File: src/rtl/pc_sequencer.sv
// pc_sequencer -- fetch/PC control FSM for a simple in-order core.
//
// Decides each cycle how the PC advances (sequential, branch target, trap
// vector), drives the instruction-memory request, and reports when a fetched
// instruction is valid for decode or when a fetch has timed out.
//
// Ports
//   clk           in   single clock, rising edge
//   reset_n       in   asynchronous active-low reset
//   trap_req      in   trap/exception redirect (highest priority)
//   branch_taken  in   branch/jump redirect from execute
//   stall         in   hazard stall; holds fetch and PC
//   imem_ack      in   instruction-memory acknowledge
//   imem_req      out  fetch request (level)
//   pc_src        out  PC select: 00 sequential, 01 branch, 10 trap
//   pc_en_n       out  active-low PC update enable
//   flush         out  one-cycle kill of younger in-flight instructions
//   fetch_valid   out  one-cycle pulse: fetched instruction valid
//   fetch_fault   out  fetch timed out; cleared only by a trap
//   state_dbg     out  current FSM state (0 IDLE, 1 FETCH, 2 HOLD, 3 DRAIN, 4 FAULT)
//
// Memory handshake: imem_req is a level that stays high while the sequencer
// waits in FETCH or DRAIN; a transfer completes on any rising edge where
// imem_req and imem_ack are both high. An ack is only consumed as a valid
// instruction when no redirect or stall coincides with it; otherwise it is
// discarded (redirect) or parked in HOLD (stall) until the stall drops.
//
// pc_src, pc_en_n, flush and fetch_valid are combinational (Mealy) so the PC
// register can act on them at the same edge. imem_req decodes the state
// register directly; fetch_fault is a register.
module pc_sequencer #(
  parameter logic [7:0] MEM_TIMEOUT = 8'd255
) (
  input  logic       clk,
  input  logic       reset_n,
  input  logic       trap_req,
  input  logic       branch_taken,
  input  logic       stall,
  input  logic       imem_ack,
  output logic       imem_req,
  output logic [1:0] pc_src,
  output logic       pc_en_n,
  output logic       flush,
  output logic       fetch_valid,
  output logic       fetch_fault,
  output logic [2:0] state_dbg
);

  typedef enum logic [2:0] {
    IDLE  = 3'd0,
    FETCH = 3'd1,
    HOLD  = 3'd2,
    DRAIN = 3'd3,
    FAULT = 3'd4
  } state_t;

  state_t     state, state_next;
  logic [7:0] wait_cnt, wait_cnt_next;
  logic       fault_next;
  logic       redirect;
  logic [1:0] redirect_src;
  logic       timeout;

  assign redirect     = trap_req | branch_taken;
  assign redirect_src = trap_req ? 2'b10 : 2'b01;
  // Last permitted wait cycle: a further missing ack moves to FAULT, so the
  // counter never needs to wrap.
  assign timeout      = (wait_cnt == (MEM_TIMEOUT - 8'd1));

  assign imem_req  = (state == FETCH) || (state == DRAIN);
  assign state_dbg = state;

  always_comb begin
    pc_src        = 2'b00;
    pc_en_n       = 1'b1;
    flush         = 1'b0;
    fetch_valid   = 1'b0;
    state_next    = state;
    wait_cnt_next = wait_cnt;
    fault_next    = fetch_fault;

    case (state)
      IDLE: begin
        state_next    = FETCH;
        wait_cnt_next = 8'd0;
      end

      FETCH: begin
        if (redirect) begin
          pc_src        = redirect_src;
          pc_en_n       = 1'b0;
          flush         = 1'b1;
          wait_cnt_next = 8'd0;
          // A coinciding ack belongs to the killed path and is dropped;
          // without one the old request is still outstanding and must drain.
          state_next    = imem_ack ? FETCH : DRAIN;
        end else if (imem_ack) begin
          wait_cnt_next = 8'd0;
          if (stall) begin
            state_next = HOLD;
          end else begin
            fetch_valid = 1'b1;
            pc_en_n     = 1'b0;
          end
        end else if (timeout) begin
          state_next    = FAULT;
          wait_cnt_next = 8'd0;
          fault_next    = 1'b1;
        end else begin
          wait_cnt_next = wait_cnt + 8'd1;
        end
      end

      HOLD: begin
        wait_cnt_next = 8'd0;
        if (redirect) begin
          pc_src     = redirect_src;
          pc_en_n    = 1'b0;
          flush      = 1'b1;
          state_next = FETCH;
        end else if (!stall) begin
          fetch_valid = 1'b1;
          pc_en_n     = 1'b0;
          state_next  = FETCH;
        end
      end

      DRAIN: begin
        if (redirect) begin
          pc_src        = redirect_src;
          pc_en_n       = 1'b0;
          flush         = 1'b1;
          wait_cnt_next = 8'd0;
          if (imem_ack) state_next = FETCH;
        end else if (imem_ack) begin
          wait_cnt_next = 8'd0;
          state_next    = FETCH;
        end else if (timeout) begin
          state_next    = FAULT;
          wait_cnt_next = 8'd0;
          fault_next    = 1'b1;
        end else begin
          wait_cnt_next = wait_cnt + 8'd1;
        end
      end

      FAULT: begin
        wait_cnt_next = 8'd0;
        // Only a trap leaves FAULT; branch and stall are ignored here.
        if (trap_req) begin
          pc_src     = 2'b10;
          pc_en_n    = 1'b0;
          flush      = 1'b1;
          state_next = FETCH;
          fault_next = 1'b0;
        end
      end

      default: begin
        state_next    = IDLE;
        wait_cnt_next = 8'd0;
        fault_next    = 1'b0;
      end
    endcase
  end

  always_ff @(posedge clk or negedge reset_n) begin
    if (!reset_n) begin
      state       <= IDLE;
      wait_cnt    <= 8'd0;
      fetch_fault <= 1'b0;
    end else begin
      state       <= state_next;
      wait_cnt    <= wait_cnt_next;
      fetch_fault <= fault_next;
    end
  end

endmodule

File: config.mk
export PLATFORM = asap7
export DESIGN_NAME = pc_sequencer
export DESIGN_NICKNAME = d
export VERILOG_FILES = /design/src/rtl/pc_sequencer.sv
export SDC_FILE = /design/constraint.sdc
export NUM_CORES = 1
export LEC_CHECK = 0
export BUFFER_PORTS_ARGS = -buffer_cell BUFx2_ASAP7_75t_R
export CAP_MARGIN = 20
export CORE_MARGIN = 1.2
export CORE_UTILIZATION = 55
export CORNER = BC
export CTS_CLUSTER_SIZE = 8
export DETAILED_ROUTE_END_ITERATION = 12
export MAX_ROUTING_LAYER = M5
export PLACE_DENSITY = 0.79
export RECOVER_POWER = 25
export SLEW_MARGIN = 10
export SYNTH_ARGS = -nofsm -noshare
export SYNTH_HDL_FRONTEND = slang
export SYNTH_SLANG_ARGS = --single-unit
File: constraint.sdc
# times in ps, capacitances in fF
create_clock -name clk -period 240 [get_ports clk]
set_clock_uncertainty 20 [all_clocks]
set_input_delay 36 -clock clk [delete_from_list [all_inputs] [get_ports clk]]
set_output_delay 36 -clock clk [all_outputs]
set_load 1 [all_outputs]
Word level (Yosys, flattened, before mapping)
Cells that the tools add are included.
- latch bits: 0
- memory bits (writable): 0
- bits in read-only memories: 0
- output and inout port bits: 10
- memories kept: 0
- register bits after elaboration: 12
- bitwise logic cells: 2
- shift-type cells: 0
- reduce and logical (&&, ||, !) cells: 7
- div/mod/pow operators: 0
- muxes and demuxes: 40
- multipliers: 0
- eq/ne operators: 12
- $add $sub $neg: 1
- order comparisons: 0
- operators by type and width (kind ; count):
    8-bit two-way mux ; 4
    3-bit two-way mux ; 10
    1-bit two-way mux ; 16
    3-bit case mux with 5 select lines ; 1
    8-bit by 1-bit adder with 8-bit output (second input constant) ; 1
    8-bit equality test (second input constant) ; 1
    2-bit two-way mux ; 4
    3-bit by 2-bit equality test with 1-bit output (second input constant) ; 2
    2-bit != test (second input constant) ; 3
    3-bit != test (second input constant) ; 2
    5-bit AND reduction ; 1
    4-bit != test (second input constant) ; 1
    1-bit case mux with 2 select lines ; 2
    1-bit case mux with 4 select lines ; 1
    2-bit case mux with 2 select lines ; 1
    4-bit AND reduction ; 1
    2-bit OR reduction ; 2
    3-bit by 1-bit equality test with 1-bit output (second input constant) ; 1
    3-bit equality test (second input constant) ; 1
    3-bit logical NOT ; 1
    1-bit case mux with 3 select lines ; 1
    3-bit OR reduction ; 1
    2-bit by 1-bit != test with 1-bit output (second input constant) ; 1
    1-bit logical OR ; 1
    2 further kinds ; 2

Logic depth before layout (Yosys ltp)
Gate-level depths: netlist of run 1.
- depth in word-level cells: 5
- depth in mapped cells: 6

Worst setup path after synthesis of run 1
OpenSTA, ideal clock, no wires.
- kind: reg2reg
- start: register wait_cnt[0]
- end: register wait_cnt[7]
- stages on the path, launching flop included: 6
- setup time: 14.6 ps
- clock period less this slack: 211.1 ps
- path slack: 28.9 ps
- data arrival time: 176.6 ps
- data required time: 205.4 ps
- path buffers: 0
- cells stage by stage: DFFASRHQNx1 -> OR4x1 -> OR2x2 -> OR3x1 -> XOR2x2 -> AND2x4
- word-level cells in the longest chain between the ends: 5
- ends and longest elaborated chain (item ; RTL line ; RTL):
    start: declaration ; 58 ; logic [7:0] wait_cnt, wait_cnt_next;
    start signal: assignment ; 174 ; wait_cnt <= wait_cnt_next;
    8-bit by 1-bit adder with 8-bit output or 8-bit equality test (tied branches) ; 110, 143, 68 ;
    8-bit two-way mux * ; 105, 138 ;
    8-bit two-way mux * ; 97 ; end else if (imem_ack) begin
    8-bit two-way mux * ; 89 ; if (redirect) begin
    8-bit two-way mux * ; -- ;
    named net wait_cnt_next[7] ; 58 ;
The timed path passes the listed nets; every way through them passes the cells marked *.
A chain may end at the register's enable or synchronous reset.

Worst setup path after layout of run 1
- start: register state[0] (netlist: state_dbg[0])
- end: output port pc_en_n
- word-level cells in the longest chain between the ends: 2
- ends and longest elaborated chain (item ; RTL line ; RTL):
    start: declaration ; 57 ; state_t state, state_next;
    start signal: assignment ; 173 ; state <= state_next;
    3-bit equality test (tied with other cells) ; 82 ; case (state)
    1-bit case mux with 4 select lines * ; 82 ;
    end: declaration ; 42 ; output logic pc_en_n,
Mark *: on every way between the ends. The rest lies on a longest branch, timed or not.

==> results of run 1 <==
## worst paths after layout
| check | slack (ps) | start | endpoint | depth (start not counted) |
|---|---|---|---|---|
| max in group asynchronous | 181 | reset_n | wait_cnt[6] | 3 |
| hold reg to reg | 18 | fetch_fault | fetch_fault | 1 |
| setup reg to reg | 27 | wait_cnt[2] | wait_cnt[7] | 5 |
| min in group asynchronous | 8 | reset_n | state_dbg[2] | 3 |
| hold / removal | 7 | imem_ack | fetch_fault | 3 |
| setup / recovery | 5 | state_dbg[0] | pc_en_n | 5 |
## cell type report
type,instances,share of cell area (%)
inverter,11,3.49
tie,12,3.39
timing repair buffer,28,14.6
clock buffer,4,2.54
multi-input combinational,59,40.5
sequential,12,29.4
tap,32,6.03
## stage by stage
| stage | setup slack (ps) | instances | power (mW) | area, um^2 | setup TNS, ps |
|---|---|---|---|---|---|
| detailed placement | 27.7 | 145 | 0.123 | 14.2 | 0 |
| floorplan | 28.9 | 97 | 0.105 | 12.1 | 0 |
| finish | 5.49 | 158 | 0.196 | 15.5 | 0 |
| global route | -0.125 | 158 | 0.203 | 15.5 | -0.125 |
| CTS | -0.742 | 156 | 0.194 | 15.2 | -0.742 |
| global placement | 29.2 | 145 | 0.123 | 14.2 | 0 |
## timing repair
| item | CTS | global route |
|---|---|---|
| resized for setup | 1 | 3 |
| setup buffers | 5 | 2 |
| pin swaps | 0 | 3 |
| setup endpoints to repair | 2 | 2 |
| hold buffers | 2 | 0 |
| hold endpoints to repair | 12 | 0 |
## power groups by stage
stage / registers [mW] / logic, mW / clock network [mW]
after floorplan: 0.0577 / 0.0475 / 0
final: 0.0579 / 0.0768 / 0.0610
after global placement: 0.0595 / 0.0632 / 0
after global routing: 0.0580 / 0.0806 / 0.0640
after detailed placement: 0.0595 / 0.0633 / 0
after CTS: 0.0578 / 0.0739 / 0.0618
## sequential cells by signal (all words and copies together), names as in the netlist
register	cells
wait_cnt	8
fetch_fault	1
state_dbg	3
## critical path, delay by kind of cell (launching register included)
family,cells,cell delay [ps]
and+or+nand+nor,1,20
DFF,1,54
AOI/OAI and AO/OA,1,27
buffers and inverters,2,19
xor gates and xnor gates,1,28
## logic make-up (layout without fill, tap and decap cells)
family / Yosys count / after routing / synth area share [%]
buf+inv: 14 / 43 / 6.92
compound gates: 16 / 16 / 15.0
flops: 12 / 12 / 39.2
xor+xnor: 4 / 4 / 5.53
simple gates: 39 / 39 / 33.0
other cells: 1 / 12 / 0.377
## per-layer routing
layer	routed length, um	part of all wire [%]	up-vias
M7	0	0	-
M6	0	0	0
M1	-	-	369
M5	14	6.2	0
M2	86	38	499
M4	21	9.3	13
M3	104	46	77
## layout by cell type (no fill, tap or decap)
cell type    Yosys  final
AND2x2           4      4
AND2x4           2      2
AND3x1           6      6
AND4x1           4      4
AND4x2           1      1
AND5x1           2      2
AO21x1           4      3
AO21x2           0      1
AO32x1           1      1
AOI21x1          1      1
BUFx2            1     20
BUFx3            1     10
BUFx6f           0      1
BUFx8            0      1
DFFASRHQNx1     12     12
INVx1            9      8
INVx2            1      2
INVx3            1      1
NAND2x1          8      7
NAND2x2          0      1
NOR2x2           1      1
OA211x2          2      2
OA21x2           3      3
OA33x2           1      1
OAI21x1          4      4
OR2x2            2      2
OR3x1            4      4
OR3x2            1      1
OR4x1            3      3
OR5x1            1      1
TIEHIx1          1     12
XNOR2x2          2      2
XOR2x2           2      2
==> results.cfg, run 1 <==
[finish]
seq_area_um2 = 4.55
drive_above_1_share_pct = 46.0
n_antenna_cell = 0
fillers = 108
nets = 133
syn2layout_area_growth_pct = 33.5
fin_util_pct = 78.9
multi_input_area_um2 = 6.27

[placed_design]
place_hpwl_um = 161
gp_congestion = 0.555
io_buffers = 15

[grt]
m4_usage_pct = 1.26
grt_max_degree = 13
grt_util_m2_pct = 14.2
grt_pass1_vias = 874
grtUsagem3_pct = 10.5
grt_pass1_wl_um = 379
track_usage_pct = 7.81
grt_busiest_layer = M2
grt_overflow = 0

[logic_synthesis]
yosys_warnings = 1
synthTopCellsByArea = DFFASRHQNx1, NAND2x1, AND3x1, OAI21x1, AND4x1
synthTopCellsByCount = DFFASRHQNx1, INVx1, NAND2x1
yosysMostFrequentCell = DFFASRHQNx1
synth_top_cell_by_area = DFFASRHQNx1
yosysTopAreaCellShare_pct = 39.2
synth_flop_cell = DFFASRHQNx1
avgSynthCellArea_um2 = 0.135
syn-cell-area_um2 = 11.6
ys_ff_latch = 12
ys_seq_area_share_pct = 39.2
yosys.cell_types.count = 30
synthArstFlopShare_pct = 100
syn_inst = 86

[power]
p_sw_share_pct = 34.6
p_int_mw = 0.128
p_leak_nw = 8.93
combPwrFrac_pct = 39.2
p_clk_share_pct = 31.2
ir_drop_mv = 4.40
power_density_mw_per_mm2 = 12600
p_sw_mw = 0.0677
seqPwrFrac_pct = 29.6

[worst_setup_path]
slowest_stage = DFFASRHQNx1
cp.required_ps = 184
max_stage_delay_ps = 54
worstPathCellList = NAND2x1 -> XNOR2x2 -> OA211x2 -> INVx1 -> BUFx2
end_kind = output port
critPathKind = reg2out
crit_path_start_kind = flop
critPathArrivalTime_ps = 179
cp_max_fo = 4

[die]
coreArea_um2 = 19.6
die-height_um = 6.99
dieArea_um2 = 48.9
start_util_pct = 59.1
die_w_um = 6.99
boundaryPins = 16
rows = 16

[routing]
wl_um = 227
drt_iter0_markers = 32
dr.pass1.iters = 2
wl_per_cell_um = 1.44
postRouteAntennaNets = 0
viasPerCell = 6.06
vias = 958
drc = 0

[cts]
clock_latency_ps = 31
cts_tree = done
cts_sinks = 12
h-tree-depth = 1
numCtsBuffers = 3
clk_pin_slew_ps = 18
clock_path_buffers = 2
cts-root-buf = BUFx2

[timing]
finalSetupViolCount = 0
min_period_over_period_pct = 97.7
finalHoldViolCount = 0
drv_slew = 0
holdWs_ps = 6.51
maxSlewHeadroom_pct = 88.1
min_period_ps = 235
tightestPinTransition_ps = 38.0
fmax_ghz = 4.26

[outcome]
status = finished, final reports clean

[run]
drv_cap = 0

[worst_hold_path]
worstHoldPathType = in2reg
Note: power is estimated with default switching activity, not from simulation.
==> run 2, diff against run 1 <==
--- a/config.mk
+++ b/config.mk
@@ -6,7 +6,7 @@
 export NUM_CORES = 1
 export LEC_CHECK = 0
 export BUFFER_PORTS_ARGS = -buffer_cell BUFx2_ASAP7_75t_R
-export CAP_MARGIN = 20
+export CAP_MARGIN = 10
 export CORE_MARGIN = 1.2
 export CORE_UTILIZATION = 55
 export CORNER = BC
@@ -15,6 +15,7 @@
 export MAX_ROUTING_LAYER = M5
 export PLACE_DENSITY = 0.79
 export RECOVER_POWER = 25
+export SETUP_SLACK_MARGIN = 30.0
 export SLEW_MARGIN = 10
 export SYNTH_ARGS = -nofsm -noshare
 export SYNTH_HDL_FRONTEND = slang
==> run 2 against run 1 <==
Utilization rose by 3.6 points. Clock power barely moved. Cell count rose by 3.8%. Power rose by 13%. Flip-flop and latch count did not move. Hold slack improved by 0.87 ps. Non-clock buffer count rose by 6. Final area rose by 4.5%. Maximum frequency fell by 1.9%. Critical path depth did not move. Critical path type unchanged. Critical endpoint unchanged. Highest routed layer unchanged.
==> results.cfg, run 2 (same netlist as run 1, synthesis figures left out) <==
[cts]
numCtsBuffers = 3
cts_tree = done
clk_pin_slew_ps = 18
clock_path_buffers = 2
cts_sinks = 12
clock_latency_ps = 31
h-tree-depth = 1
cts-root-buf = BUFx2

[worst_setup_path]
worst-path-buf-inv = 2
critPathArrivalTime_ps = 183
reg2reg_depth = 8
end_kind = output port
cp.depth = 5
cp_max_fo = 6
worstPathCellList = NAND2x1 -> XNOR2x2 -> OA211x2 -> INVx1 -> BUFx3
critPathTopFamily = flip-flops
critPathKind = reg2out
max_stage_delay_ps = 58
reg2reg_to = state_dbg[1]
slowest_stage = DFFASRHQNx1
crit_path_start_kind = flop
reg2reg_from = state_dbg[1]
cp.required_ps = 184
r2r_slack_ps = 19

[die]
dieArea_um2 = 48.9
boundaryPins = 16
coreArea_um2 = 19.6
die_w_um = 6.99
die-height_um = 6.99
rows = 16
start_util_pct = 59.1

[power]
seqPwrFrac_pct = 26.8
p_clk_share_pct = 27.4
p_sw_share_pct = 33.3
power_density_mw_per_mm2 = 13700
p_sw_mw = 0.0738
p_leak_nw = 9.78
combPwrFrac_pct = 45.9
ir_drop_mv = 3.88
p_int_mw = 0.148

[placed_design]
dp.cells = 144
place_hpwl_um = 162
io_buffers = 15
gp_congestion = 0.529

[routing]
wl_um = 242
wl_m4_um = 25
postRouteAntennaNets = 0
drc = 0
m3WireLength_um = 120
wl_m2_um = 88
dr.pass1.iters = 2
wl_per_cell_um = 1.48
vias = 993
viasPerCell = 6.05
drt_iter0_markers = 24

[worst_hold_path]
worstHoldPathType = in2reg
holdPathEnd = fetch_fault
hp-start = imem_ack
holdPathStages = 3

[outcome]
status = finished, final reports clean

[finish]
drive_above_1_share_pct = 48.5
n_antenna_cell = 0
nets = 139
final_cell_count_no_fill = 164
layout_commonest_cell = BUFx3
fin_util_pct = 82.5
largest_reg_flops = 8
regMostFlops = wait_cnt
syn2layout_area_growth_pct = 39.5
final_cell_mix = BUFx3, BUFx2, DFFASRHQNx1, TIEHIx1, NAND2x1

[timing]
rsz0062_at_grt = yes
fmax_ghz = 4.19
drv_slew = 0
min_period_ps = 239
tightestPinTransition_ps = 42.7
min_period_over_period_pct = 99.6
maxSlewHeadroom_pct = 86.7
finalHoldViolCount = 0
finalSetupViolCount = 0

[grt]
grt_overflow = 0
track_usage_pct = 8.05
grt_max_degree = 13
grt_pass1_wl_um = 399
grt_pass1_vias = 926

[run]
drv_cap = 0
run 2: cell count changes in the layout (fill, tap and decap cells not counted):
cell,delta
BUFx3,+10
BUFx2,-6
BUFx6f,+2
INVx1,-1
INVx3,+1
NAND2x1,+1
NAND2x2,-1
run 2: worst max-delay path by stage:
stage,start,end,slack (ps)
3_5_place_dp,wait_cnt[0],wait_cnt[7],25
6_report,state_dbg[1],pc_en_n,1
2_1_floorplan,wait_cnt[0],wait_cnt[7],31
5_1_grt,state_dbg[1],pc_en_n,-5
4_1_cts,state_dbg[1],pc_en_n,4
3_3_place_gp,state_dbg[1],pc_en_n,25
run 2: repair_timing:
action / 4_1_cts / 5_1_grt
pin swaps: 4 / 5
hold buffers: 2 / 0
resized for setup: 7 / 6
setup endpoints to repair: 7 / 7
setup buffers: 11 / 3
endpoints found under the hold margin: 12 / 0
run 2: worst reg2reg max path, stage delays in order, from the launching register on:
cell,delay (ps)
DFFASRHQNx1,57
BUFx3,22
INVx3,7
BUFx6f,12
BUFx6f,12
OA211x2,27
OAI21x1,12
AND5x1,28
OR3x2,13
run 2: area by class of cell:
cell class | instances | area, um^2
Multi-Input combinational cell | 59 | 6.21
Sequential cell | 12 | 4.55
Fill cell | 92 | 3.43
Timing Repair Buffer | 34 | 2.99
Tap cell | 32 | 0.933
Inverter | 11 | 0.569
Tie cell | 12 | 0.525
Clock buffer | 4 | 0.394
run 2: power groups by stage:
stage | clock (mW) | combinational [mW] | sequential (mW)
after global routing | 0.0630 | 0.106 | 0.0598
final | 0.0607 | 0.102 | 0.0594
after CTS | 0.0609 | 0.0837 | 0.0592
after global placement | 0 | 0.0600 | 0.0623
after detailed placement | 0 | 0.0604 | 0.0620
after floorplan | 0 | 0.0475 | 0.0577
run 2: per-stage QoR:
step	cell area (um^2)	TNS (ps)	power (mW)	setup WS (ps)	hold WS, ps
6_report	16.2	0	0.222	1.06	7.37
4_1_cts	15.7	0	0.204	3.62	6.98
3_3_place_gp	14.1	0	0.122	25.4	18.2
5_1_grt	16.2	-5.02	0.228	-5.02	7.23
3_5_place_dp	14.1	0	0.122	24.9	18.2
2_1_floorplan	12.1	0	0.105	31.2	-0.903
run 2: per-layer routing:
layer	share of wire [%]	vias to the layer above	track usage, %
M7	0	-	-
M6	0	0	-
M5	3.3	0	1.81
M4	10	10	2.35
M3	50	75	12.4
M2	36	527	13.5
M1	-	381	-
==> run 3, diff against run 2 <==
--- a/config.mk
+++ b/config.mk
@@ -7,7 +7,6 @@
 export LEC_CHECK = 0
 export BUFFER_PORTS_ARGS = -buffer_cell BUFx2_ASAP7_75t_R
 export CAP_MARGIN = 10
-export CORE_MARGIN = 1.2
 export CORE_UTILIZATION = 55
 export CORNER = BC
 export CTS_CLUSTER_SIZE = 8
==> run 3 against run 2 <==
Die area is 11% lower. Combinational power is 4% lower. Largest cell class unchanged. Critical path type unchanged. Routed wire length is 15% higher. Utilization rose by 3.7 points. Clock power increased by 2%. Hold slack got worse by 1.7 ps.
==> results.cfg, run 3 (same netlist as run 1, synthesis figures left out) <==
[power]
p_sw_mw = 0.0750
p_sw_share_pct = 34.4
seqPwrFrac_pct = 26.6
power.total_mw = 0.218
p_leak_nw = 11.1
combPwrFrac_pct = 45.0
power_density_mw_per_mm2 = 12900
p_int_mw = 0.143
p_clk_share_pct = 28.5
ir_drop_mv = 4.24

[grt]
grt_pass1_wl_um = 404
grt_pass1_vias = 911
grt_max_degree = 13
track_usage_pct = 9.56
grt_overflow = 0

[worst_setup_path]
cp_max_fo = 4
critPathKind = reg2out
cp.required_ps = 184
crit_path_start_kind = flop
critPathArrivalTime_ps = 178
end_kind = output port

[finish]
largest_reg_flops = 8
final_cell_mix = BUFx3, BUFx2, DFFASRHQNx1, TIEHIx1, INVx1
fin_area_um2 = 16.9
drive_above_1_share_pct = 51.4
n_antenna_cell = 0
fillers = 87
syn2layout_area_growth_pct = 45.8
fin_util_pct = 86.2
regMostFlops = wait_cnt
layout_commonest_cell = BUFx3
nets = 147
final_cell_count_no_fill = 172

[die]
dieArea_um2 = 43.4
coreArea_um2 = 19.6
rows = 16
die_w_um = 6.59
boundaryPins = 16
die-height_um = 6.59
start_util_pct = 59.1

[placed_design]
gp_congestion = 0.499
place_hpwl_um = 155
dp.cells = 143
io_buffers = 15
place_area_um2 = 14.0

[timing]
tightestPinTransition_ps = 39.9
rsz0062_at_grt = yes
setup_tns_ps = 0
finalSetupViolCount = 0
drv_slew = 0
min_period_over_period_pct = 97.7
fmax_ghz = 4.27
min_period_ps = 234
finalHoldViolCount = 0
maxSlewHeadroom_pct = 87.5

[cts]
h-tree-depth = 1
clock_latency_ps = 31
clock_path_buffers = 2
cts_tree = done
cts-root-buf = BUFx2
numCtsBuffers = 3
cts_sinks = 12
clk_pin_slew_ps = 18

[routing]
drc = 0
wl_per_cell_um = 1.62
postRouteAntennaNets = 0
vias = 1091
wl_um = 278
viasPerCell = 6.34
dr.pass1.iters = 2
drt_iter0_markers = 19

[run]
drv_cap = 0

[worst_hold_path]
worstHoldPathType = in2reg

[outcome]
status = finished, final reports clean
-- run 3: timing repair --
item,4_1_cts,5_1_grt
gates cloned,0,0
pin swaps,3,5
setup buffers,16,7
resized for setup,6,7
hold buffers,2,0
endpoints found under the setup margin,6,10
endpoints found under the hold margin,12,0
-- run 3: metal layers --
layer  vias up  wire length (um)  global-route usage, %  part of all wire [%]
M7           -                 0                      -                     0
M6           0                 0                      -                     0
M5           0                 8                   3.25                   2.9
M4          18                34                   2.18                    12
M3          83               136                   13.4                    49
M2         593                98                   17.3                    35
M1         397                 -                      -                     -
-- run 3: area by class of cell --
cell class | count | area [um^2] | area share [%]
Timing Repair Buffer | 42 | 3.67 | 21.7
Tie cell | 12 | 0.525 | 3.11
Sequential cell | 12 | 4.55 | 26.9
Clock buffer | 4 | 0.394 | 2.33
Tap cell | 32 | 0.933 | 5.52
Inverter | 11 | 0.554 | 3.28
Multi-Input combinational cell | 59 | 6.27 | 37.1
-- run 3: worst paths after layout --
check                      depth (start not counted)      endpoint  slack (ps)         start
hold reg to reg                                    1   fetch_fault          18   fetch_fault
min in group asynchronous                          3   fetch_fault           9       reset_n
max in group asynchronous                          3   wait_cnt[4]         180       reset_n
setup reg to reg                                   7  state_dbg[1]          34  state_dbg[1]
hold / removal                                     3   fetch_fault           6      imem_ack
setup / recovery                                   6   fetch_valid           6  state_dbg[2]
-- run 3: power groups by stage --
stage | sequential, mW | combinational [mW] | clock (mW)
2_1_floorplan | 0.0577 | 0.0475 | 0
3_3_place_gp | 0.0610 | 0.0603 | 0
3_5_place_dp | 0.0611 | 0.0609 | 0
4_1_cts | 0.0579 | 0.0857 | 0.0616
5_1_grt | 0.0582 | 0.101 | 0.0648
6_report | 0.0579 | 0.0980 | 0.0620
-- run 3: per-stage QoR --
| step | hold slack [ps] | worst slack (ps) |
|---|---|---|
| after CTS | 6.30 | 9.20 |
| after detailed placement | 18.4 | 25.6 |
| after floorplan | -0.903 | 31.2 |
| after global routing | 5.67 | 2.61 |
| after global placement | 18.2 | 26.9 |
| final | 5.69 | 5.57 |
-- run 3: worst max-delay path, cell delays in order (launching register included) --
cell and delay, ps:
DFFASRHQNx1 50, BUFx3 21, BUFx6f 14, AND4x1 22
AO21x1 13, AND2x2 14, BUFx3 12
